This run uses the IHP SG13G2 PDK with a modified .lib file. The gates' delay, capacitance and power values were changed, so the results differ from those of the original IHP SG13G2. The other PDK files (.lef, .gds, wire RC) are unchanged.

[config.mk]
export PLATFORM = ihp-sg13g2
export DESIGN_NAME = taxi_fare_meter
export DESIGN_NICKNAME = d
export VERILOG_FILES = /design/src/rtl/taxi_fare_pkg.sv /design/src/rtl/taxi_fare_meter_bcd_add_sat.sv /design/src/rtl/taxi_fare_meter.sv
export SDC_FILE = /design/constraint.sdc
export NUM_CORES = 1
export LEC_CHECK = 0
export BUFFER_PORTS_ARGS = -buffer_cell sg13g2_buf_2
export CELL_PAD_IN_SITES_DETAIL_PLACEMENT = 1
export CELL_PAD_IN_SITES_GLOBAL_PLACEMENT = 1
export CORE_ASPECT_RATIO = 1.2
export CORE_MARGIN = 18
export CORE_UTILIZATION = 40
export CTS_CLUSTER_SIZE = 7
export DETAILED_ROUTE_END_ITERATION = 16
export LIB_FILES = /design/modified/sg13g2_stdcell_typ_1p20V_25C.lib
export PLACE_DENSITY = 0.79
export SLEW_MARGIN = 20
export SYNTH_ARGS = -nofsm -noshare
export SYNTH_HDL_FRONTEND = slang
export SYNTH_SLANG_ARGS = --single-unit
[constraint.sdc]
create_clock -name clk -period 4.75 [get_ports clk]
set_clock_uncertainty 0.1 [all_clocks]
set_input_delay 0.95 -clock clk [delete_from_list [all_inputs] [get_ports clk]]
set_output_delay 0.95 -clock clk [all_outputs]
set_load 0.05 [all_outputs]
[src/rtl/taxi_fare_pkg.sv]
// Shared definitions for the taxi fare meter.
// Contents: trip state encoding and packed-BCD helper constants/functions.
package taxi_fare_pkg;

  typedef enum logic [1:0] {
    ST_IDLE = 2'b00,
    ST_RUN  = 2'b01,
    ST_WAIT = 2'b10,
    ST_HOLD = 2'b11
  } state_t;

  localparam int unsigned MAX_DIGITS = 16;

  // All-9s pattern; slice the low 4*N bits for an N-digit saturation value.
  localparam logic [4*MAX_DIGITS-1:0] BCD_NINES = {MAX_DIGITS{4'h9}};

  // Elaboration-time conversion of an integer to packed BCD.
  function automatic logic [4*MAX_DIGITS-1:0] int_to_bcd(input int unsigned v);
    logic [4*MAX_DIGITS-1:0] r;
    int unsigned t;
    r = '0;
    t = v;
    for (int unsigned i = 0; i < MAX_DIGITS; i++) begin
      r[4*i +: 4] = 4'(t % 10);
      t = t / 10;
    end
    return r;
  endfunction

endpackage

[src/rtl/taxi_fare_meter_bcd_add_sat.sv]
// N-digit packed-BCD adder (ripple per digit).
// Ports: i_a, i_b  - BCD operands (4*N bits)
//        o_sum     - BCD sum, low 4*N bits
//        o_cout    - carry out of the top digit (caller saturates on it)
module bcd_add_sat #(
  parameter int unsigned N = 4
) (
  input  logic [4*N-1:0] i_a,
  input  logic [4*N-1:0] i_b,
  output logic [4*N-1:0] o_sum,
  output logic           o_cout
);

  always_comb begin : add_digits
    logic       c;
    logic [4:0] s;
    c     = 1'b0;
    s     = '0;
    o_sum = '0;
    for (int unsigned i = 0; i < N; i++) begin
      s = {1'b0, i_a[4*i +: 4]} + {1'b0, i_b[4*i +: 4]} + {4'b0, c};
      if (s > 5'd9) begin
        s = s + 5'd6;
        c = 1'b1;
      end else begin
        c = 1'b0;
      end
      o_sum[4*i +: 4] = s[3:0];
    end
    o_cout = c;
  end

endmodule

[src/rtl/taxi_fare_meter.sv]
// Taxi fare meter: packed-BCD fare and distance accumulator with base distance,
// per-trip day/night rate latch, waiting-time charging and saturation flags.
// Ports: clk, rst (sync, active-high); trip_start/trip_end/trip_clear pulses;
//        wait_en level; night_sel (sampled at trip start); ten_meter_pulse
//        (async, rising edge = 10 m); s_fare, dist_rate_day/night,
//        wait_fare_per_unit BCD inputs; fare_bcd, dist_bcd, state,
//        fare_full, dist_full registered outputs.
module taxi_fare_meter
  import taxi_fare_pkg::*;
#(
  parameter int unsigned FARE_DIGITS = 4,
  parameter int unsigned DIST_DIGITS = 4,
  parameter int unsigned MIN_COUNT   = 10,
  parameter int unsigned WAIT_COUNT  = 5,
  parameter int unsigned BASE_DIST   = 300
) (
  input  logic                     clk,
  input  logic                     rst,
  input  logic                     trip_start,
  input  logic                     trip_end,
  input  logic                     trip_clear,
  input  logic                     wait_en,
  input  logic                     night_sel,
  input  logic                     ten_meter_pulse,
  input  logic [4*FARE_DIGITS-1:0] s_fare,
  input  logic [4*FARE_DIGITS-1:0] dist_rate_day,
  input  logic [4*FARE_DIGITS-1:0] dist_rate_night,
  input  logic [4*FARE_DIGITS-1:0] wait_fare_per_unit,
  output logic [4*FARE_DIGITS-1:0] fare_bcd,
  output logic [4*DIST_DIGITS-1:0] dist_bcd,
  output logic [1:0]               state,
  output logic                     fare_full,
  output logic                     dist_full
);

  localparam int unsigned FW = 4 * FARE_DIGITS;
  localparam int unsigned DW = 4 * DIST_DIGITS;
  localparam int unsigned PW = (MIN_COUNT  > 1) ? $clog2(MIN_COUNT)  : 1;
  localparam int unsigned MW = (WAIT_COUNT > 1) ? $clog2(WAIT_COUNT) : 1;

  localparam logic [FW-1:0] FARE_NINES = BCD_NINES[FW-1:0];
  localparam logic [DW-1:0] DIST_NINES = BCD_NINES[DW-1:0];
  localparam logic [4*MAX_DIGITS-1:0] BASE_BCD_FULL = int_to_bcd(BASE_DIST);
  // Packed BCD orders the same as its decimal value, so a plain compare works.
  localparam logic [DW-1:0] BASE_BCD  = BASE_BCD_FULL[DW-1:0];
  localparam logic [PW-1:0] PRE_LAST  = PW'(MIN_COUNT - 1);
  localparam logic [MW-1:0] MIN_LAST  = MW'(WAIT_COUNT - 1);

  state_t        r_state;
  logic [FW-1:0] r_fare;
  logic [DW-1:0] r_dist;
  logic [FW-1:0] r_rate;
  logic          r_fare_full;
  logic          r_dist_full;
  logic [PW-1:0] r_pre;
  logic [MW-1:0] r_min;
  logic          r_p_s1, r_p_s2, r_p_d;

  logic          w_edge;
  logic [FW-1:0] w_fare_addend;
  logic [FW-1:0] w_fare_sum;
  logic          w_fare_cout;
  logic [DW-1:0] w_dist_one;
  logic [DW-1:0] w_dist_sum;
  logic          w_dist_cout;

  assign w_edge        = r_p_s2 & ~r_p_d;
  assign w_fare_addend = (r_state == ST_WAIT) ? wait_fare_per_unit : r_rate;
  assign w_dist_one    = DW'(1);

  // One fare adder shared by distance and waiting charges (mutually exclusive states).
  bcd_add_sat #(.N(FARE_DIGITS)) u_fare_add (
    .i_a    (r_fare),
    .i_b    (w_fare_addend),
    .o_sum  (w_fare_sum),
    .o_cout (w_fare_cout)
  );

  bcd_add_sat #(.N(DIST_DIGITS)) u_dist_add (
    .i_a    (r_dist),
    .i_b    (w_dist_one),
    .o_sum  (w_dist_sum),
    .o_cout (w_dist_cout)
  );

  always_ff @(posedge clk) begin
    if (rst) begin
      r_state     <= ST_IDLE;
      r_fare      <= '0;
      r_dist      <= '0;
      r_rate      <= '0;
      r_fare_full <= 1'b0;
      r_dist_full <= 1'b0;
      r_pre       <= '0;
      r_min       <= '0;
      r_p_s1      <= 1'b0;
      r_p_s2      <= 1'b0;
      r_p_d       <= 1'b0;
    end else begin
      r_p_s1 <= ten_meter_pulse;
      r_p_s2 <= r_p_s1;
      r_p_d  <= r_p_s2;
      // Wait counters only survive while counting in WAIT; every other path clears them.
      r_pre  <= '0;
      r_min  <= '0;

      if (trip_clear) begin
        r_state     <= ST_IDLE;
        r_fare      <= '0;
        r_dist      <= '0;
        r_fare_full <= 1'b0;
        r_dist_full <= 1'b0;
      end else if (trip_end && (r_state == ST_RUN || r_state == ST_WAIT)) begin
        r_state <= ST_HOLD;
      end else if (trip_start && (r_state == ST_IDLE || r_state == ST_HOLD)) begin
        r_state     <= ST_RUN;
        r_fare      <= s_fare;
        r_dist      <= '0;
        r_fare_full <= 1'b0;
        r_dist_full <= 1'b0;
        r_rate      <= night_sel ? dist_rate_night : dist_rate_day;
      end else if (r_state == ST_RUN) begin
        if (wait_en) begin
          r_state <= ST_WAIT;
        end else if (w_edge) begin
          if (w_dist_cout) begin
            r_dist      <= DIST_NINES;
            r_dist_full <= 1'b1;
          end else begin
            r_dist <= w_dist_sum;
          end
          if (!r_dist_full && !r_fare_full && (r_dist >= BASE_BCD)) begin
            if (w_fare_cout) begin
              r_fare      <= FARE_NINES;
              r_fare_full <= 1'b1;
            end else begin
              r_fare <= w_fare_sum;
            end
          end
        end
      end else if (r_state == ST_WAIT) begin
        if (!wait_en) begin
          r_state <= ST_RUN;
        end else if (r_pre == PRE_LAST) begin
          if (r_min == MIN_LAST) begin
            if (!r_fare_full) begin
              if (w_fare_cout) begin
                r_fare      <= FARE_NINES;
                r_fare_full <= 1'b1;
              end else begin
                r_fare <= w_fare_sum;
              end
            end
          end else begin
            r_min <= r_min + MW'(1);
          end
        end else begin
          r_pre <= r_pre + PW'(1);
          r_min <= r_min;
        end
      end
    end
  end

  assign fare_bcd  = r_fare;
  assign dist_bcd  = r_dist;
  assign state     = r_state;
  assign fare_full = r_fare_full;
  assign dist_full = r_dist_full;

endmodule
[ihp-sg13g2_excerpts/config.mk]
# From ihp-sg13g2/config.mk (excerpt)
# A value set with ?= is a default, which the design's own settings replace.
export DONT_USE_CELLS += \
sg13g2_lgcp_1 \
sg13g2_sighold \
sg13g2_slgcp_1 \
sg13g2_dfrbp_2
export IO_PLACER_V ?= Metal2
export IO_PLACER_H ?= Metal3
export CORE_MARGIN ?= 17.5
export PLACE_DENSITY ?= 0.65
export MIN_ROUTING_LAYER    ?= Metal2
export MAX_ROUTING_LAYER    ?= Metal5
[ihp-sg13g2_excerpts/tech.lef]
# From ihp-sg13g2/lef/sg13g2_tech.lef (excerpt)
LAYER Metal2
  TYPE ROUTING ;
  DIRECTION VERTICAL ;
  PITCH 0.48 ;
  WIDTH 0.20 ;
END Metal2
LAYER Metal3
  TYPE ROUTING ;
  DIRECTION HORIZONTAL ;
  PITCH 0.42 ;
  WIDTH 0.20 ;
END Metal3
LAYER Metal4
  TYPE ROUTING ;
  DIRECTION VERTICAL ;
  PITCH 0.48 ;
  WIDTH 0.20 ;
END Metal4
LAYER Metal5
  TYPE ROUTING ;
  DIRECTION HORIZONTAL ;
  PITCH 0.42 ;
  WIDTH 0.20 ;
END Metal5
# From ihp-sg13g2/lef/sg13g2_stdcell.lef (excerpt)
SITE CoreSite
  CLASS CORE ;
  SIZE 0.48 BY 3.78 ;
END CoreSite
[ihp-sg13g2_excerpts/setRC.tcl]
# From ihp-sg13g2/setRC.tcl (excerpt)
# Resistance in kohm and capacitance in pF, per um of wire. Final timing uses extracted values instead.
set_layer_rc -layer Metal2 -resistance 2.53519E-03 -capacitance 1.69121E-04
set_layer_rc -layer Metal3 -resistance 1.54329E-03 -capacitance 1.82832E-04
set_layer_rc -layer Metal4 -resistance 6.31424E-04 -capacitance 1.66454E-04
set_layer_rc -layer Metal5 -resistance 6.84051E-04 -capacitance 8.57431E-05
set_wire_rc -signal -resistance 2.07259E-03 -capacitance 1.73072E-04
set_wire_rc -clock -resistance 2.48603E-03 -capacitance 1.44812E-04
[ihp-sg13g2_excerpts/modified/cells.lib]
/* modified .lib: these are not the original PDK's values */
/* An excerpt, not the whole library; the values are the modified ones that the flow read. It holds,
   for a selection of cell families, the type with the most total area after synthesis (run 1). Some
   cells of the worst setup path after synthesis (run 1) are included. Delay tables are given for
   some arcs of that path, cut to the rows and columns near its slews and loads. Of an arc's
   conditions, only those that set its delay on the path are kept. The other tables are samples, cut
   to their first index points. Everything else is left out. */
/* /design/modified/sg13g2_stdcell_typ_1p20V_25C.lib (modified) */
library (sg13g2_stdcell_typ_1p20V_25C) {
  delay_model : table_lookup;
  capacitive_load_unit (1,pf);
  leakage_power_unit : "1pW";
  time_unit : "1ns";
  voltage_unit : "1V";
  nom_voltage : 1.2;
  power_lut_template (POWER_7x7ds1) {
    variable_1 : input_transition_time;
    variable_2 : total_output_net_capacitance;
  }
  lu_table_template (TIMING_DELAY_7x7ds1) {
    variable_1 : input_net_transition;
    variable_2 : total_output_net_capacitance;
  }
  power_lut_template (passive_POWER_7x1ds1) {
    variable_1 : input_transition_time;
  }
  cell (sg13g2_a21oi_1) {
    area : 9.072;
    cell_leakage_power : 139.662;
    pin (Y) {
      direction : "output";
      function : "!((A1*A2)+B1)";
    }
    pin (A1) {
      direction : "input";
      capacitance : 0.00259197;
    }
    pin (A2) {
      direction : "input";
      capacitance : 0.00262256;
    }
    pin (B1) {
      direction : "input";
      capacitance : 0.00247533;
    }
  }
  cell (sg13g2_a221oi_1) {
    area : 14.5152;
    pin (Y) {
      direction : "output";
      function : "!((A1*A2)+(B1*B2)+C1)";
      timing () {
        related_pin : "A2";
        timing_sense : negative_unate;
        timing_type : combinational;
        when : "(A1 * B1 * !B2 * !C1)";
        cell_rise (TIMING_DELAY_7x7ds1) {
          index_1 ("0.0966, 0.174");
          index_2 ("0.001, 0.0234");
          values ( \
            "0.206954, 0.486226", \
            "0.235535, 0.518779" \
          );
        }
      }
    }
    pin (A1) {
      direction : "input";
      capacitance : 0.00255123;
    }
    pin (A2) {
      direction : "input";
      capacitance : 0.00258212;
    }
    pin (B1) {
      direction : "input";
      capacitance : 0.0025151;
    }
    pin (B2) {
      direction : "input";
      capacitance : 0.00259771;
    }
    pin (C1) {
      direction : "input";
      capacitance : 0.00245607;
    }
  }
  cell (sg13g2_and2_1) {
    area : 9.072;
    cell_leakage_power : 163.756;
    pin (X) {
      direction : "output";
      function : "(A*B)";
      timing () {
        related_pin : "B";
        timing_sense : positive_unate;
        timing_type : combinational;
        cell_fall (TIMING_DELAY_7x7ds1) {
          index_1 ("0.0186, 0.0966");
          index_2 ("0.001, 0.0234, 0.039");
          values ( \
            "0.0897094, 0.172229, 0.223406", \
            "0.142154, 0.226325, 0.277712" \
          );
        }
      }
    }
    pin (A) {
      direction : "input";
      capacitance : 0.00226288;
    }
    pin (B) {
      direction : "input";
      capacitance : 0.00225715;
    }
  }
  cell (sg13g2_buf_1) {
    area : 7.2576;
    cell_leakage_power : 130.174;
    pin (X) {
      direction : "output";
      function : "A";
    }
    pin (A) {
      direction : "input";
      capacitance : 0.00201442;
    }
  }
  cell (sg13g2_buf_4) {
    area : 14.5152;
    pin (X) {
      direction : "output";
      function : "A";
      timing () {
        related_pin : "A";
        timing_sense : positive_unate;
        timing_type : combinational;
        cell_fall (TIMING_DELAY_7x7ds1) {
          index_1 ("0.0186, 0.0966, 0.174");
          index_2 ("0.001, 0.0936");
          values ( \
            "0.063069, 0.127912", \
            "0.100844, 0.166706", \
            "0.12577, 0.193739" \
          );
        }
      }
    }
    pin (A) {
      direction : "input";
      capacitance : 0.00329491;
    }
  }
  cell (sg13g2_dfrbpq_1) {
    area : 48.9888;
    cell_leakage_power : 597.304;
    pin (Q) {
      direction : "output";
      function : "IQ";
      timing () {
        related_pin : "CLK";
        timing_sense : non_unate;
        timing_type : rising_edge;
        cell_rise (TIMING_DELAY_7x7ds1) {
          index_1 ("0.0186, 0.0966");
          index_2 ("0.0648, 0.108");
          values ( \
            "0.545522, 0.73918", \
            "0.606927, 0.800713" \
          );
        }
      }
    }
    pin (CLK) {
      direction : "input";
      capacitance : 0.00282507;
      internal_power () {
        rise_power (passive_POWER_7x1ds1) {
          index_1 ("0.0186, 0.0966, 0.174");
          values ( \
            "0.0114887, 0.0110869, 0.0111144" \
          );
        }
      }
    }
    pin (D) {
      direction : "input";
      capacitance : 0.00144801;
    }
    pin (RESET_B) {
      direction : "input";
      capacitance : 0.00518839;
    }
    ff (IQ,IQN) {
      clear : "RESET_B'";
      clocked_on : "CLK";
      next_state : "D";
    }
  }
  cell (sg13g2_inv_1) {
    area : 5.4432;
    cell_leakage_power : 85.0543;
    pin (Y) {
      direction : "output";
      function : "!(A)";
      timing () {
        related_pin : "A";
        timing_sense : negative_unate;
        timing_type : combinational;
        cell_rise (TIMING_DELAY_7x7ds1) {
          index_1 ("0.0186, 0.0966");
          index_2 ("0.001, 0.0234, 0.039");
          values ( \
            "0.0341374, 0.140929, 0.212707", \
            "0.0661234, 0.211449, 0.286088" \
          );
        }
      }
    }
    pin (A) {
      direction : "input";
      capacitance : 0.00255203;
    }
  }
  cell (sg13g2_mux2_1) {
    area : 18.144;
    cell_leakage_power : 155.194;
    pin (X) {
      direction : "output";
      function : "(!S*A0)+(S*A1)";
      timing () {
        related_pin : "S";
        timing_sense : negative_unate;
        timing_type : combinational;
        when : "(A0 * !A1)";
        cell_fall (TIMING_DELAY_7x7ds1) {
          index_1 ("0.174, 0.3294, 0.6408");
          index_2 ("0.001, 0.0234, 0.039");
          values ( \
            "0.200997, 0.269519, 0.307373", \
            "0.232733, 0.301354, 0.339103", \
            "0.279154, 0.347799, 0.385648" \
          );
        }
      }
    }
    pin (A0) {
      direction : "input";
      capacitance : 0.00286397;
    }
    pin (A1) {
      direction : "input";
      capacitance : 0.00297115;
    }
    pin (S) {
      direction : "input";
      capacitance : 0.00520182;
    }
  }
  cell (sg13g2_nand2_1) {
    area : 7.2576;
    cell_leakage_power : 54.4346;
    pin (Y) {
      direction : "output";
      function : "!(A*B)";
    }
    pin (A) {
      direction : "input";
      capacitance : 0.00236646;
    }
    pin (B) {
      direction : "input";
      capacitance : 0.00244206;
    }
  }
  cell (sg13g2_nand2b_2) {
    area : 14.5152;
    pin (Y) {
      direction : "output";
      function : "!(!A_N*B)";
      timing () {
        related_pin : "A_N";
        timing_sense : positive_unate;
        timing_type : combinational;
        cell_fall (TIMING_DELAY_7x7ds1) {
          index_1 ("0.0186, 0.0966");
          index_2 ("0.001, 0.0468");
          values ( \
            "0.144005, 0.321878", \
            "0.209282, 0.387539" \
          );
        }
      }
    }
    pin (A_N) {
      direction : "input";
      capacitance : 0.00180374;
    }
    pin (B) {
      direction : "input";
      capacitance : 0.00460484;
    }
  }
  cell (sg13g2_nor2_1) {
    area : 7.2576;
    cell_leakage_power : 65.5096;
    pin (Y) {
      direction : "output";
      function : "!(A+B)";
      internal_power () {
        related_pin : "B";
        rise_power (POWER_7x7ds1) {
          index_1 ("0.0186, 0.0966");
          index_2 ("0.001, 0.0234, 0.039");
          values ( \
            "0.00319907, 0.00379743, 0.00380102", \
            "0.00307961, 0.00343467, 0.00348554" \
          );
        }
      }
    }
    pin (A) {
      direction : "input";
      capacitance : 0.00346638;
    }
    pin (B) {
      direction : "input";
      capacitance : 0.00332773;
    }
  }
  cell (sg13g2_nor2_2) {
    area : 10.8864;
    pin (Y) {
      direction : "output";
      function : "!(A+B)";
      timing () {
        related_pin : "B";
        timing_sense : negative_unate;
        timing_type : combinational;
        cell_rise (TIMING_DELAY_7x7ds1) {
          index_1 ("0.0966, 0.174, 0.3294");
          index_2 ("0.001, 0.0234");
          values ( \
            "0.092337, 0.238503", \
            "0.111241, 0.289287", \
            "0.137458, 0.366945" \
          );
        }
      }
    }
    pin (A) {
      direction : "input";
      capacitance : 0.00661578;
    }
    pin (B) {
      direction : "input";
      capacitance : 0.00638892;
    }
  }
  cell (sg13g2_o21ai_1) {
    area : 9.072;
    cell_leakage_power : 151.968;
    pin (Y) {
      direction : "output";
      function : "!((A1+A2)*B1)";
      timing () {
        related_pin : "A1";
        timing_sense : negative_unate;
        timing_type : combinational;
        cell_fall (TIMING_DELAY_7x7ds1) {
          index_1 ("0.174, 0.3294");
          index_2 ("0.001, 0.0234");
          values ( \
            "0.119548, 0.274376", \
            "0.148255, 0.33855" \
          );
        }
      }
      internal_power () {
        related_pin : "B1";
        rise_power (POWER_7x7ds1) {
          index_1 ("0.0186, 0.0966, 0.174");
          index_2 ("0.001, 0.0234, 0.039");
          values ( \
            "0.00255469, 0.00332939, 0.00331789", \
            "0.00232333, 0.00297335, 0.00303214", \
            "0.00254701, 0.00275514, 0.00296083" \
          );
        }
      }
    }
    pin (A1) {
      direction : "input";
      capacitance : 0.00323669;
    }
    pin (A2) {
      direction : "input";
      capacitance : 0.00320698;
    }
    pin (B1) {
      direction : "input";
      capacitance : 0.00308124;
    }
  }
  cell (sg13g2_or2_1) {
    area : 9.072;
    cell_leakage_power : 74.6817;
    pin (X) {
      direction : "output";
      function : "(A+B)";
      timing () {
        related_pin : "A";
        timing_sense : positive_unate;
        timing_type : combinational;
        cell_rise (TIMING_DELAY_7x7ds1) {
          index_1 ("0.174, 0.3294, 0.6408");
          index_2 ("0.001, 0.0234, 0.039");
          values ( \
            "0.123372, 0.194107, 0.239724", \
            "0.159797, 0.232524, 0.278033", \
            "0.208674, 0.289403, 0.334332" \
          );
        }
      }
    }
    pin (A) {
      direction : "input";
      capacitance : 0.00241938;
    }
    pin (B) {
      direction : "input";
      capacitance : 0.00225118;
    }
  }
  cell (sg13g2_tiehi) {
    area : 7.2576;
    cell_leakage_power : 59.8081;
    pin (L_HI) {
      direction : "output";
      function : "1";
    }
  }
  cell (sg13g2_xnor2_1) {
    area : 14.5152;
    cell_leakage_power : 186.976;
    pin (Y) {
      direction : "output";
      function : "!(A^B)";
      timing () {
        related_pin : "A";
        timing_sense : non_unate;
        timing_type : combinational;
        cell_rise (TIMING_DELAY_7x7ds1) {
          index_1 ("0.0186, 0.0966");
          index_2 ("0.001, 0.0234");
          values ( \
            "0.0941053, 0.322498", \
            "0.141752, 0.378149" \
          );
        }
      }
    }
    pin (A) {
      direction : "input";
      capacitance : 0.0047223;
    }
    pin (B) {
      direction : "input";
      capacitance : 0.00427418;
    }
  }
}
The following results are with the modified .lib, not the original.
Yosys cells after proc, flatten, opt, wreduce, memory -nomap -nowiden. Cells that the tools add are included.

$add $sub $neg: 21. $lt $le $gt $ge: 9. Equal/unequal tests: 11. Muxes and demuxes: 58. Bitwise gates (word level): 6. Reduce and logical (&&, ||, !) cells: 28.

Operator list (count): 2-to-1 mux 16 bit (18); greater-than comparator 5 x 4 -> 1 bit, second input constant (8); adder 4 x 3 -> 4 bit, second input constant (8); 2-to-1 mux 4 bit (8); 2-to-1 mux 1 bit (25); adder 4 x 4 -> 5 bit (4); AND reduction 9 bit (2); nonzero test 3 bit (6); >= comparator 16 x 10 -> 1 bit, second input constant (1); adder 4 x 1 -> 5 bit (3); adder 5 x 1 -> 5 bit (3); 2-to-1 mux 2 bit (6); OR reduction 8 bit (1); OR reduction 7 bit (1); inequality test 3 bit, second input constant (2); AND reduction 3 bit (2); nonzero test 2 bit (3); adder 4 x 1 -> 5 bit, second input constant (1); NOT 1 bit (5); AND reduction 5 bit (1); adder 4 x 1 -> 4 bit, second input constant (1); equality test 2 bit, second input constant (2); equality test 4 bit, second input constant (1); logical AND 1 bit (4); 15 further kinds (17).

Register bits: 62. Input bits: 72. Word-level logic and storage cells: 144.

Logic depth before layout (Yosys ltp). Gate-level depths: netlist (run 1).

Depth in word-level cells: 22. Mapped depth: 21. Gate-level depth less buffers: 16.

By module. A second synthesis (run 1) with hierarchy kept.

Cells, all modules: 948. Area, all modules: 12063.1 µm².

Modules (own cells, without submodules): taxi_fare_meter (times used 1, cells each 385, area an instance 6426.2 µm²); bcd_add_sat (u_fare_add) (times used 1, cells each 295, area an instance 2957.1 µm²); bcd_add_sat (u_dist_add) (times used 1, cells each 268, area an instance 2679.8 µm²).

Worst setup path after synthesis (run 1). OpenSTA, ideal clock, no wires.

Kind: reg2reg. From: reg r_state[1], in the netlist state[1]. To: reg r_fare[11], in the netlist fare_bcd[11]. Library setup time: 0.199 ns. Arrival: 4.357 ns. Setup slack: 0.094 ns. Cell stages (with the launch flop): 20. Buffers on the path: 3. Clock period less this slack: 4.656 ns. Cell sequence: dfrbpq_1 buf_16 nor2b_2 mux2_1 buf_4 nand2b_2 a221oi_1 or2_1 buf_8 nand3_1 a21o_1 or4_2 and2_1 a221oi_1 nor3_1 a221oi_1 o21ai_1 nor2_2 nand4_1 a21o_1.

Word-level cells in the longest chain between the ends: 22. Elaborated cells on any way between the ends: 47. Those cells by class: add/sub (8); order compare (4); eq/ne (6); mux (17); bitwise (1); reduce/logical (11).

RTL lines: start: declaration (RTL line taxi_fare_meter.sv:49) `state_t r_state;`; start signal: assignment (RTL line taxi_fare_meter.sv:88) `r_state <= ST_IDLE;`; start signal: assignment (RTL line taxi_fare_meter.sv:108) `r_state <= ST_IDLE;`; start signal: assignment (RTL line taxi_fare_meter.sv:114) `r_state <= ST_HOLD;`; equality test 2 bit (RTL line taxi_fare_meter.sv:68, taxi_fare_meter.sv:113, taxi_fare_meter.sv:141); 2-to-1 mux 16 bit (RTL line taxi_fare_meter.sv:68) `assign w_fare_addend = (r_state == ST_WAIT) ? wait_fare_per_unit : r_rate;`; adder 4 x 4 -> 5 bit (RTL line taxi_fare_meter_bcd_add_sat.sv:21) `s = {1'b0, i_a[4*i +: 4]} + {1'b0, i_b[4*i +: 4]} + {4'b0, c};`; greater-than comparator 5 x 4 -> 1 bit (RTL line taxi_fare_meter_bcd_add_sat.sv:22) `if (s > 5'd9) begin`; 2-to-1 mux 1 bit (RTL line taxi_fare_meter_bcd_add_sat.sv:22); adder 5 x 1 -> 5 bit (RTL line taxi_fare_meter_bcd_add_sat.sv:21); greater-than comparator 5 x 4 -> 1 bit (RTL line taxi_fare_meter_bcd_add_sat.sv:22); 2-to-1 mux 1 bit (RTL line taxi_fare_meter_bcd_add_sat.sv:22); (+6 left out); 2-to-1 mux 16 bit (RTL line taxi_fare_meter.sv:133, taxi_fare_meter.sv:147); 2-to-1 mux 16 bit (RTL line taxi_fare_meter.sv:146) `if (!r_fare_full) begin`; 2-to-1 mux 16 bit (RTL line taxi_fare_meter.sv:145) `if (r_min == MIN_LAST) begin`; 2-to-1 mux 16 bit (RTL line taxi_fare_meter.sv:144) `end else if (r_pre == PRE_LAST) begin`; 2-to-1 mux 16 bit (RTL line taxi_fare_meter.sv:142) `if (!wait_en) begin`; 2-to-1 mux 16 bit (RTL line taxi_fare_meter.sv:141) `end else if (r_state == ST_WAIT) begin`; 2-to-1 mux 16 bit (RTL line taxi_fare_meter.sv:122) `end else if (r_state == ST_RUN) begin`; 2-to-1 mux 16 bit (RTL line taxi_fare_meter.sv:115) `end else if (trip_start && (r_state == ST_IDLE || r_state == ST_HOLD)) begin`; end signal: assignment (RTL line taxi_fare_meter.sv:117) `r_fare <= s_fare;`; end signal: assignment (RTL line taxi_fare_meter.sv:137) `r_fare <= w_fare_sum;`; end signal: assignment (RTL line taxi_fare_meter.sv:151) `r_fare <= w_fare_sum;`; end: declaration (RTL line taxi_fare_meter.sv:50) `logic [FW-1:0] r_fare;`.

Several ways; a longest one is shown, not always the timed one. The select of a mux whose other input is x is not followed. A chain may end at the register's enable or synchronous reset.

Worst setup path in the final report (run 1).
From: in wait_fare_per_unit[0]. To: reg r_fare[14], in the netlist fare_bcd[14].

Word-level cells in the longest chain between the ends: 21. Elaborated cells on any way between the ends: 26. Those cells by class: add/sub (5); order compare (4); mux (17).

RTL lines: start: declaration (RTL line taxi_fare_meter.sv:28) `input logic [4*FARE_DIGITS-1:0] wait_fare_per_unit,`; 2-to-1 mux 16 bit * (RTL line taxi_fare_meter.sv:68); adder 4 x 4 -> 5 bit * (RTL line taxi_fare_meter_bcd_add_sat.sv:21); greater-than comparator 5 x 4 -> 1 bit * (RTL line taxi_fare_meter_bcd_add_sat.sv:22); 2-to-1 mux 1 bit * (RTL line taxi_fare_meter_bcd_add_sat.sv:22); adder 5 x 1 -> 5 bit * (RTL line taxi_fare_meter_bcd_add_sat.sv:21); greater-than comparator 5 x 4 -> 1 bit * (RTL line taxi_fare_meter_bcd_add_sat.sv:22); 2-to-1 mux 1 bit * (RTL line taxi_fare_meter_bcd_add_sat.sv:22); adder 5 x 1 -> 5 bit * (RTL line taxi_fare_meter_bcd_add_sat.sv:21); (+5 left out); 2-to-1 mux 16 bit * (RTL line taxi_fare_meter.sv:133, taxi_fare_meter.sv:147); 2-to-1 mux 16 bit (RTL line taxi_fare_meter.sv:146); 2-to-1 mux 16 bit (RTL line taxi_fare_meter.sv:145); 2-to-1 mux 16 bit (RTL line taxi_fare_meter.sv:144); 2-to-1 mux 16 bit (RTL line taxi_fare_meter.sv:142); 2-to-1 mux 16 bit (RTL line taxi_fare_meter.sv:141); 2-to-1 mux 16 bit * (RTL line taxi_fare_meter.sv:122); 2-to-1 mux 16 bit * (RTL line taxi_fare_meter.sv:115).

Every way passes the cells marked *; elsewhere a longest branch is shown, timed or not. The select of a mux whose other input is x is not followed.

Cells and area after synthesis (run 1), for the excerpt's cell types.
Instances and area: dfrbpq_1 (count 62, total area 3037.3 µm²); o21ai_1 (count 91, total area 825.6 µm²); nor2_1 (count 92, total area 667.7 µm²); nand2_1 (count 78, total area 566.1 µm²); a21oi_1 (count 62, total area 562.5 µm²); mux2_1 (count 21, total area 381.0 µm²); buf_1 (count 46, total area 333.8 µm²); xnor2_1 (count 21, total area 304.8 µm²); a221oi_1 (count 16, total area 232.2 µm²); and2_1 (count 19, total area 172.4 µm²); inv_1 (count 26, total area 141.5 µm²); or2_1 (count 12, total area 108.9 µm²); buf_4 (count 5, total area 72.6 µm²); nand2b_2 (count 1, total area 14.5 µm²); nor2_2 (count 1, total area 10.9 µm²); tiehi (count 1, total area 7.3 µm²); types not in the excerpt (23) (count 196, total area 2169.2 µm²); total (count 750, total area 9608.2 µm²).

Cell delays on the worst setup path before layout (run 1). OpenSTA, ideal clock, no wires.

Kind: reg2reg. Clock arrival at the launching flip-flop: 0.0000 ns.

Arc by arc: dfrbpq_1 (pins CLK->Q, edge in and out rise->rise, input transition 0.0000 ns, output load 0.0654 pF, arc delay 0.5337 ns); buf_16 (pins A->X, edge in and out rise->rise, input transition 0.4399 ns, output load 0.0223 pF, arc delay 0.1774 ns); nor2b_2 (pins B_N->Y, edge in and out rise->rise, input transition 0.0392 ns, output load 0.0182 pF, arc delay 0.2499 ns); mux2_1 (pins S->X, edge in and out rise->fall, input transition 0.2448 ns, output load 0.0032 pF, arc delay 0.2220 ns); buf_4 (pins A->X, edge in and out fall->fall, input transition 0.0378 ns, output load 0.0179 pF, arc delay 0.0843 ns); nand2b_2 (pins A_N->Y, edge in and out fall->fall, input transition 0.0296 ns, output load 0.0134 pF, arc delay 0.2014 ns); a221oi_1 (pins A2->Y, edge in and out fall->rise, input transition 0.1010 ns, output load 0.0092 pF, arc delay 0.3113 ns); or2_1 (pins A->X, edge in and out rise->rise, input transition 0.2562 ns, output load 0.0078 pF, arc delay 0.1643 ns); buf_8 (pins A->X, edge in and out rise->rise, input transition 0.0512 ns, output load 0.0148 pF, arc delay 0.0779 ns); nand3_1 (pins B->Y, edge in and out rise->fall, input transition 0.0228 ns, output load 0.0053 pF, arc delay 0.1385 ns); a21o_1 (pins A1->X, edge in and out fall->fall, input transition 0.1677 ns, output load 0.0099 pF, arc delay 0.2314 ns); or4_2 (pins A->X, edge in and out fall->fall, input transition 0.0699 ns, output load 0.0090 pF, arc delay 0.2806 ns); and2_1 (pins B->X, edge in and out fall->fall, input transition 0.0656 ns, output load 0.0051 pF, arc delay 0.1365 ns); a221oi_1 (pins B2->Y, edge in and out fall->rise, input transition 0.0414 ns, output load 0.0093 pF, arc delay 0.2640 ns); nor3_1 (pins A->Y, edge in and out rise->fall, input transition 0.2568 ns, output load 0.0049 pF, arc delay 0.1941 ns); a221oi_1 (pins A1->Y, edge in and out fall->rise, input transition 0.1319 ns, output load 0.0066 pF, arc delay 0.2719 ns); o21ai_1 (pins A1->Y, edge in and out rise->fall, input transition 0.2480 ns, output load 0.0094 pF, arc delay 0.1974 ns); nor2_2 (pins B->Y, edge in and out fall->rise, input transition 0.1325 ns, output load 0.0184 pF, arc delay 0.2259 ns); nand4_1 (pins A->Y, edge in and out rise->fall, input transition 0.1950 ns, output load 0.0023 pF, arc delay 0.2011 ns); a21o_1 (pins A1->X, edge in and out fall->fall, input transition 0.1579 ns, output load 0.0015 pF, arc delay 0.1934 ns).

Arrival: 4.3571 ns. Required time: 4.4510 ns. Setup slack: 0.0939 ns.

The following results are with the modified .lib, not the original.
==> run metrics, run 1 <==
status finished, violations left; failing checks max-fanout violations; sequential share of power 38.8%; PD cells 164 nW/um^2; Hold Path Class flop to flop; f_max 214 MHz; worst slew pin tran 0.777 ns; drt first pass iters 5; clock sinks 62; max cap viols 0; Final min period 4.68 ns; top cells by count, synth nor2_1 (92), o21ai_1 (91), nand2_1 (78), a21oi_1 (62), dfrbpq_1 (62); mux share of post-synthesis cell area 4.38%; Initial Util 40.9%; Die Ht 206 microns; Hold Vio Cnt, Final 0; DR WL/cell 27.0 microns; CTS Buf Count 17; global-route wire length before repair 39.4 mm; unrepaired setup endpoints after global routing yes; Final setup viols 0; worst r2r path cells 21; Leak 701 nW; Tap Cells 0; WL final 26.3 mm; I/O pin count 108; Antenna Nets Post-Route 0; detailed-route DRC error count 0; CTS tree done; # rows 44; sequential fraction of the synthesis area 31.6%; routed vias/inst 6.27; Root Buffer Master buf_8; setup ws final 0.0750 ns; CP Max Fanout 5; final slew viol count 0; Compound-Gate Fraction of Synth Area 21.3%; Util after Layout 51.3%; Placed Area 10900 sq um; initial antenna violation count 0; xor/xnor share of the synthesized area 3.93%; hold_buf cts 0; startpoint types primary input; Clock power frac 46.4%; Die Area 36500 sq um; Syn Std Cell Area 9610 sq um; Worst-path clk slew 0.03 ns; CP endpoint fare_bcd[14]; Area Overhead vs Synth 25.3%; crit path from wait_fare_per_unit[0]; slew margin rel. 69.0%; largest net degree at the start of global routing 17; diode count 0; All-Layer GR Usage 9.36%; most numerous cell in the Yosys netlist nor2_1; CP arrival 4.63 ns; post-synth top area share 31.6%; drt initial violations 355; Reg2Reg Setup Slack 0.15 ns; htree depth 4; reg2reg start state[1]; Worst Setup End Kind flop; Switching Power 0.000353 W; internal power 0.00162 W; vias in the first global route 5945; cell taking the most area after synthesis dfrbpq_1; die width 177 microns; largest family of logic cells by synthesized area simple AND/OR/NAND/NOR gates; RePlAce Congestion 0.569; Final TNS setup 0 ns; Synth Register Bits 62; max-fanout violation count 1; PortBufs 107; share of layout cells above drive strength 1 16.9%; Mapped Cells 750; simple-gate share of the synthesized area 30.8%; synth top area cells dfrbpq_1 (32%), o21ai_1 (8.6%), nor2_1 (6.9%), nand2_1 (5.9%), a21oi_1 (5.9%); Comb pwr share 14.8%; Avg Cell Area, Syn 12.8 sq um; clk buf depth 2; total power after layout 0.00198 W; Post-Layout Inst Area 12000 sq um; Setup WS pre-CTS -0.224 ns; Core Footprint 23500 sq um; YS warnings 1; Worst R2R End fare_bcd[14]; post-synth cell types 39; Nets 1043; CP required 4.71 ns; hpwl dp 20.3 mm; commonest register cell after synthesis dfrbpq_1; sw frac 17.8%; Vias 6090; Setup CP Type primary input to flop; period utilization 98.4%; Skew-Pair Late Insertion Delay 0.28 ns; grt total ovfl 0; Peak VDD IR 2480 uV
-- placed cells by master, fill, tap and decap left out, types with 3 or more instances in the layout --
master	synthesis	final
a21oi_1	62	60
or3_1	4	4
and2_1	19	18
nand3_1	25	25
nor3_2	1	4
mux2_2	2	3
nand4_1	14	14
nor3_1	24	21
buf_16	1	16
or2_1	12	12
mux2_1	21	20
xor2_1	5	5
a21o_1	12	11
o21ai_1	91	91
and3_1	5	4
buf_2	7	114
buf_4	5	5
a22oi_1	23	23
dfrbpq_1	62	61
nand2b_1	13	13
nor2b_1	31	31
nor2_1	92	91
a221oi_1	16	16
inv_1	26	26
buf_1	46	86
nor4_2	0	4
tiehi	1	62
nand3b_1	10	10
xnor2_1	21	21
a21oi_2	2	4
nand2_1	78	77
-- cell type report --
| cell class | instances | area, sq um |
|---|---|---|
| Clock buffer | 19 | 778 |
| Tie cell | 62 | 450 |
| Inverter | 26 | 142 |
| Sequential cell | 62 | 3040 |
| Multi-Input combinational cell | 598 | 5900 |
| Timing Repair Buffer | 204 | 1730 |
| Fill cell | 1735 | 11400 |
-- layer usage --
metal	track usage [%]	wire length (microns)	vias to the layer above	part of all wire [%]
Metal1	-	-	3027	-
Metal2	24.6	14200	2857	54
Metal3	14.0	11000	206	42
Metal4	0	1040	0	3.9
Metal5	0	0	-	0
-- sequential cells by signal (all words and copies together) (netlist names) --
register	cells
dist_bcd	16
fare_bcd	16
r_rate	16
r_pre	4
r_min	3
state	2
dist_full	1
fare_full	1
r_p_d	1
r_p_s1	1
r_p_s2	1
-- how the worst min path moves through the flow --
stage                       from     end  depth (start not counted)
after global placement    r_p_s1  r_p_s2                          1
final                     r_p_s1  r_p_s2                          1
after global routing      r_p_s1  r_p_s2                          1
after CTS                 r_p_s1  r_p_s2                          1
after floorplan           r_p_s1  r_p_s2                          1
after detailed placement  r_p_s1  r_p_s2                          1
-- kinds of logic (layout without fill, tap and decap cells) --
group | count (synthesis) | after routing
compound gates | 206 | 206
xor+xnor | 26 | 26
buf+inv | 89 | 249
flops | 62 | 62
mux | 23 | 23
other cells | 1 | 62
simple gates | 343 | 343
-- worst max-delay path, cell delays in order --
cell and delay, ns:
buf_2 0.08, and2_1 0.12, mux2_1 0.15, o21ai_1 0.16
nand4_1 0.30, a21o_2 0.34, a221oi_1 0.22, a21o_1 0.23
or3_1 0.16, and3_2 0.25, a221oi_1 0.12, buf_2 0.12
buf_1 0.10, or3_1 0.20, nor3_2 0.32, nor3_1 0.21
o21ai_1 0.19, nand4_1 0.27, a21oi_1 0.14
-- what timing repair did --
action | CTS | global route
pin swaps | 0 | 20
gates resized for setup | 0 | 20
endpoints found under the setup margin | 13 | 14
setup buffers | 5 | 29
gates cloned | 0 | 0
hold endpoints to repair | 0 | 0
-- metrics by stage --
stage	hold slack, ns	std cells
after floorplan	0.328	811
final	0.351	971
after global placement	0.335	918
after global routing	0.370	971
after CTS	0.352	942
after detailed placement	0.340	918
-- power groups by stage --
stage	Combinational, W	Sequential [W]	Clock [W]
6_report	0.000292	0.000768	0.000918
5_1_grt	0.000317	0.000769	0.000950
4_1_cts	0.000270	0.000767	0.000929
3_5_place_dp	0.000267	0.000774	0
3_3_place_gp	0.000257	0.000773	0
2_1_floorplan	0.000184	0.000779	0
(Power assumes the default switching activity.)
==> inputs of run 2 (changes only) <==
--- a/config.mk
+++ b/config.mk
@@ -15,6 +15,7 @@
 export DETAILED_ROUTE_END_ITERATION = 16
 export LIB_FILES = /design/modified/sg13g2_stdcell_typ_1p20V_25C.lib
 export PLACE_DENSITY = 0.79
+export SETUP_SLACK_MARGIN = 0.4
 export SLEW_MARGIN = 20
 export SYNTH_ARGS = -nofsm -noshare
 export SYNTH_HDL_FRONTEND = slang
The following results are with the modified .lib, not the original.
==> run metrics, run 2 (synthesis gave the netlist of run 1 again) <==
PortBufs 107; hold_buf cts 0; CP Max Fanout 4; most common cell after layout, fill and taps aside buf_1; I/O pin count 108; final std cells w/o fill 1035; Die Ht 206 microns; wire length on Metal4 3.58 mm; Peak VDD IR 3800 uV; Setup CP Type primary input to flop; GR Layer Usage Metal4 0.688%; CP arrival 5.14 ns; GRT Max-Usage Layer Metal2; Placed Cells 919; CP required 4.75 ns; hpwl dp 20.1 mm; diode count 0; Hold Vio Cnt, Final 0; wl on Metal2 16.2 mm; Initial Util 40.9%; crit-path cells buf_8 > nor2_2 > mux2_2 > nand3_1 > nand4_1 > buf_1 > buf_1 > buf_1 > a221oi_1 > nor4_2 > a21oi_2 > buf_1 > or4_2 > and4_1 > a221oi_1 > nor2b_1 > a221oi_1 > o21ai_1 > nor2_2 > buf_2 > buf_1 > nand4_1 > a21o_1; Metal3 routed WL 12.4 mm; global-route wire length before repair 42.8 mm; WL final 32.1 mm; Max stage delay cell, worst path nor4_2; initial antenna violation count 0; slew margin rel. 66.1%; CTS Buf Count 17; Root Buffer Master buf_8; startpoint types primary input; clock sinks 62; Metal3 Track Usage GR 14.7%; status finished, violations left; Worst Setup End Kind flop; Worst-path clk slew 0.03 ns; clk buf depth 2; Hold Path Class flop to flop; failing checks max-fanout violations, negative setup slack; largest net degree at the start of global routing 17; RePlAce Congestion 0.557; worst slew pin tran 0.849 ns; Area Overhead vs Synth 33.9%; # rows 44; max-fanout violation count 1; Top cell by count, worst path buf_1; crit path from wait_fare_per_unit[2]; routed vias/inst 6.49; reg2reg start state[1]; Vias 6719; final slew viol count 0; Die Area 36500 sq um; CTS tree done; Tap Cells 0; drt first pass iters 5; worst hold start r_p_s1; f_max 194 MHz; slowest stage delay, CP 0.46 ns; Leak 647 nW; DR WL/cell 31.0 microns; Util after Layout 54.8%; drt initial violations 540; Nets 1094; Final setup viols 17; unrepaired setup endpoints after global routing yes; GR Util Metal2 27.3%; PD cells 166 nW/um^2; Skew-Pair Late Insertion Delay 0.29 ns; Core Footprint 23500 sq um; highest-count cells in the layout ignoring fill and taps buf_1 (126), buf_2 (123), o21ai_1 (91); detailed-route DRC error count 0; setup ws final -0.396 ns; grt total ovfl 0; max cap viols 0; vias in the first global route 6279; Antenna Nets Post-Route 0; die width 177 microns; All-Layer GR Usage 10.3%; share of layout cells above drive strength 1 19.2%; htree depth 4; Final min period 5.15 ns; period utilization 108%
run 2: layer usage:
layer,share of wire (%),up-vias
Metal5,0.093,-
Metal4,11,5
Metal3,38,404
Metal2,50,3157
Metal1,-,3153
run 2: through the flow:
step	worst slack [ns]	power (W)	hold WS [ns]	TNS, ns	instance area (sq um)
after global placement	-0.0549	0.00103	0.337	-0.286	10900
after floorplan	0.287	0.000963	0.328	0	10100
after global routing	-0.743	0.00220	0.394	-10.22	12900
after CTS	0.377	0.00206	0.367	0	12200
after detailed placement	-0.312	0.00104	0.350	-2.59	10900
final	-0.396	0.00214	0.355	-5.13	12900
run 2: worst max-delay path: cells and delay by family:
family,cells,cell delay [ns]
and+or+nand+nor,9,1.90
AOI/OAI and AO/OA,6,1.49
buffers and inverters,7,0.65
muxes,1,0.17
run 2: report_power, final:
group | internal (W) | switching (W)
clock | 0.000773 | 0.000212
combinational | 0.000198 | 0.000188
sequential | 0.000757 | 0.0000112
total | 0.00173 | 0.000411
run 2: cell type report:
| class | instances | area (sq um) |
|---|---|---|
| Tie cell | 62 | 450 |
| Sequential cell | 62 | 3040 |
| Inverter | 26 | 142 |
| Fill cell | 1750 | 10600 |
| Timing Repair Buffer | 255 | 2410 |
| Multi-Input combinational cell | 598 | 5950 |
| Clock buffer | 32 | 873 |
run 2: worst paths after layout:
kind | end | slack [ns] | cells past startpoint
hold / removal | r_p_s2 | 0.36 | 1
hold reg to reg | r_p_s2 | 0.36 | 1
setup reg to reg | fare_bcd[12] | -0.36 | 22
setup / recovery | fare_bcd[11] | -0.40 | 23
run 2: what timing repair did:
action | CTS | global route
setup buffers | 49 | 35
endpoints found under the setup margin | 17 | 17
pin swaps | 21 | 49
gates resized for setup | 11 | 58
==> inputs of run 3 (changes only) <==
==> constraint.sdc (replaced) <==
create_clock -name clk -period 4.7 [get_ports clk]
set_clock_uncertainty 0.1 [all_clocks]
set_input_delay 0.94 -clock clk [delete_from_list [all_inputs] [get_ports clk]]
set_output_delay 0.94 -clock clk [all_outputs]
set_load 0.05 [all_outputs]
The following results are with the modified .lib, not the original.
==> run metrics, run 3 (synthesis gave the netlist of run 1 again) <==
Die Ht 206 microns; wire length on Metal4 4.05 mm; Min Hold Slack 0.366 ns; die width 177 microns; most common cell after layout, fill and taps aside buf_1; Die Area 36500 sq um; reg2reg start state[0]; worst r2r path cells 24; crit path from wait_fare_per_unit[0]; largest net degree at the start of global routing 17; worst slew pin tran 0.833 ns; worst hold stages 1; global-route wire length before repair 45.0 mm; I/O pin count 108; All-Layer GR Usage 10.9%; PortBufs 107; hpwl dp 20.4 mm; Top cell by count, worst path buf_1; RePlAce Congestion 0.564; htree depth 4; Antenna Nets Post-Route 0; Hold Vio Cnt, Final 0; initial antenna violation count 0; diode count 0; CP arrival 4.87 ns; Skew-Pair Late Insertion Delay 0.29 ns; multi-input combinational cell area 5970 sq um; status finished, violations left; Worst-path clk slew 0.03 ns; wl on Metal2 16.2 mm; Setup WS pre-CTS -0.271 ns; DR WL/cell 30.9 microns; max-fanout violation count 1; Placed Cells 917; Root Buffer Master buf_8; # fillers 1765; Worst Setup End Kind flop; Core Footprint 23500 sq um; Reg2Reg Setup Slack -0.26 ns; Vias 6919; CP endpoint fare_bcd[12]; startpoint types primary input; max cap viols 0; vias in the first global route 6434; clk buf depth 2; Nets 1114; slowest stage delay, CP 0.32 ns; delay-heaviest family, CP compound AO/OA/AOI/OAI gates; Tap Cells 0; Max stage delay cell, worst path nor4_2; final slew viol count 0; crit-path cells buf_16 > nand2_2 > mux2_2 > buf_1 > nand3_1 > nand4_1 > buf_1 > a21o_2 > buf_1 > buf_1 > a221oi_1 > a21o_2 > or3_1 > and3_1 > buf_2 > a221oi_1 > buf_2 > nor4_2 > a22oi_1 > o21ai_1 > nor2_2 > buf_2 > a21o_1 > a221oi_1; slew margin rel. 66.8%; final std cells w/o fill 1055; CTS Buf Count 17; highest-count cells in the layout ignoring fill and taps buf_1 (142), buf_2 (132), o21ai_1 (91); Final min period 4.97 ns; Area Overhead vs Synth 34.5%; detailed-route DRC error count 0; Leak 634 nW; CTS tree done; drt initial violations 716; # rows 44; Metal3 routed WL 12.3 mm; PD cells 167 nW/um^2; Setup CP Type primary input to flop; CP Max Fanout 4; CP bufs+invs 8; Reg area 3040 sq um; unrepaired setup endpoints after global routing yes; hold_buf cts 0; Final setup viols 14; Initial Util 40.9%; Worst R2R End fare_bcd[12]; clock sinks 62; total power after layout 0.00215 W; drt first pass iters 7; top layer reached by signal wires Metal5; Util after Layout 55.1%; setup ws final -0.270 ns; grt total ovfl 0; WL final 32.6 mm; Hold Path Class flop to flop; period utilization 106%; Peak VDD IR 2410 uV; critical path depth 24; failing checks max-fanout violations, negative setup slack; CP required 4.60 ns; share of layout cells above drive strength 1 19.5%; f_max 201 MHz; routed vias/inst 6.56
==> run 3: worst min-delay path by stage <==
stage	startpoint	endpoint	slack (ns)
detailed placement	r_p_s1	r_p_s2	0.36
finish	r_p_s1	r_p_s2	0.37
floorplan	r_p_s1	r_p_s2	0.33
global route	r_p_s2	r_p_d	0.41
global placement	r_p_s1	r_p_s2	0.33
CTS	r_p_s1	r_p_s2	0.38
==> run 3: through the flow <==
step	instance area, sq um	setup TNS [ns]
5_1_grt	12900	-4.75
6_report	12900	-1.70
4_1_cts	12500	0
3_3_place_gp	10900	-0.0444
2_1_floorplan	10100	0
3_5_place_dp	10900	-1.89
==> run 3: area by class of cell <==
type | count | area share, %
Tie cell | 62 | 3.48
Clock buffer | 32 | 6.75
Sequential cell | 62 | 23.5
Timing Repair Buffer | 275 | 19.0
Inverter | 26 | 1.09
Multi-Input combinational cell | 598 | 46.2
==> run 3: where the power goes <==
| part | internal, W | switching, W | total (W) |
|---|---|---|---|
| logic | 0.000195 | 0.000190 | 0.000385 |
| clock network | 0.000781 | 0.000212 | 0.000994 |
| registers | 0.000765 | 0.0000112 | 0.000776 |
| total | 0.00174 | 0.000413 | 0.00215 |
==> run 3: repair_timing <==
item / CTS / global route
gates cloned: 0 / 0
setup buffers: 69 / 37
gates resized for setup: 26 / 38
setup endpoints to repair: 17 / 17
pin swaps: 45 / 43
==> run 3: routing by layer <==
metal   vias to the layer above  GRT usage (%)
Metal5                        -              0
Metal4                        6           1.40
Metal3                      492           14.9
Metal2                     3238           29.1
Metal1                     3183              -
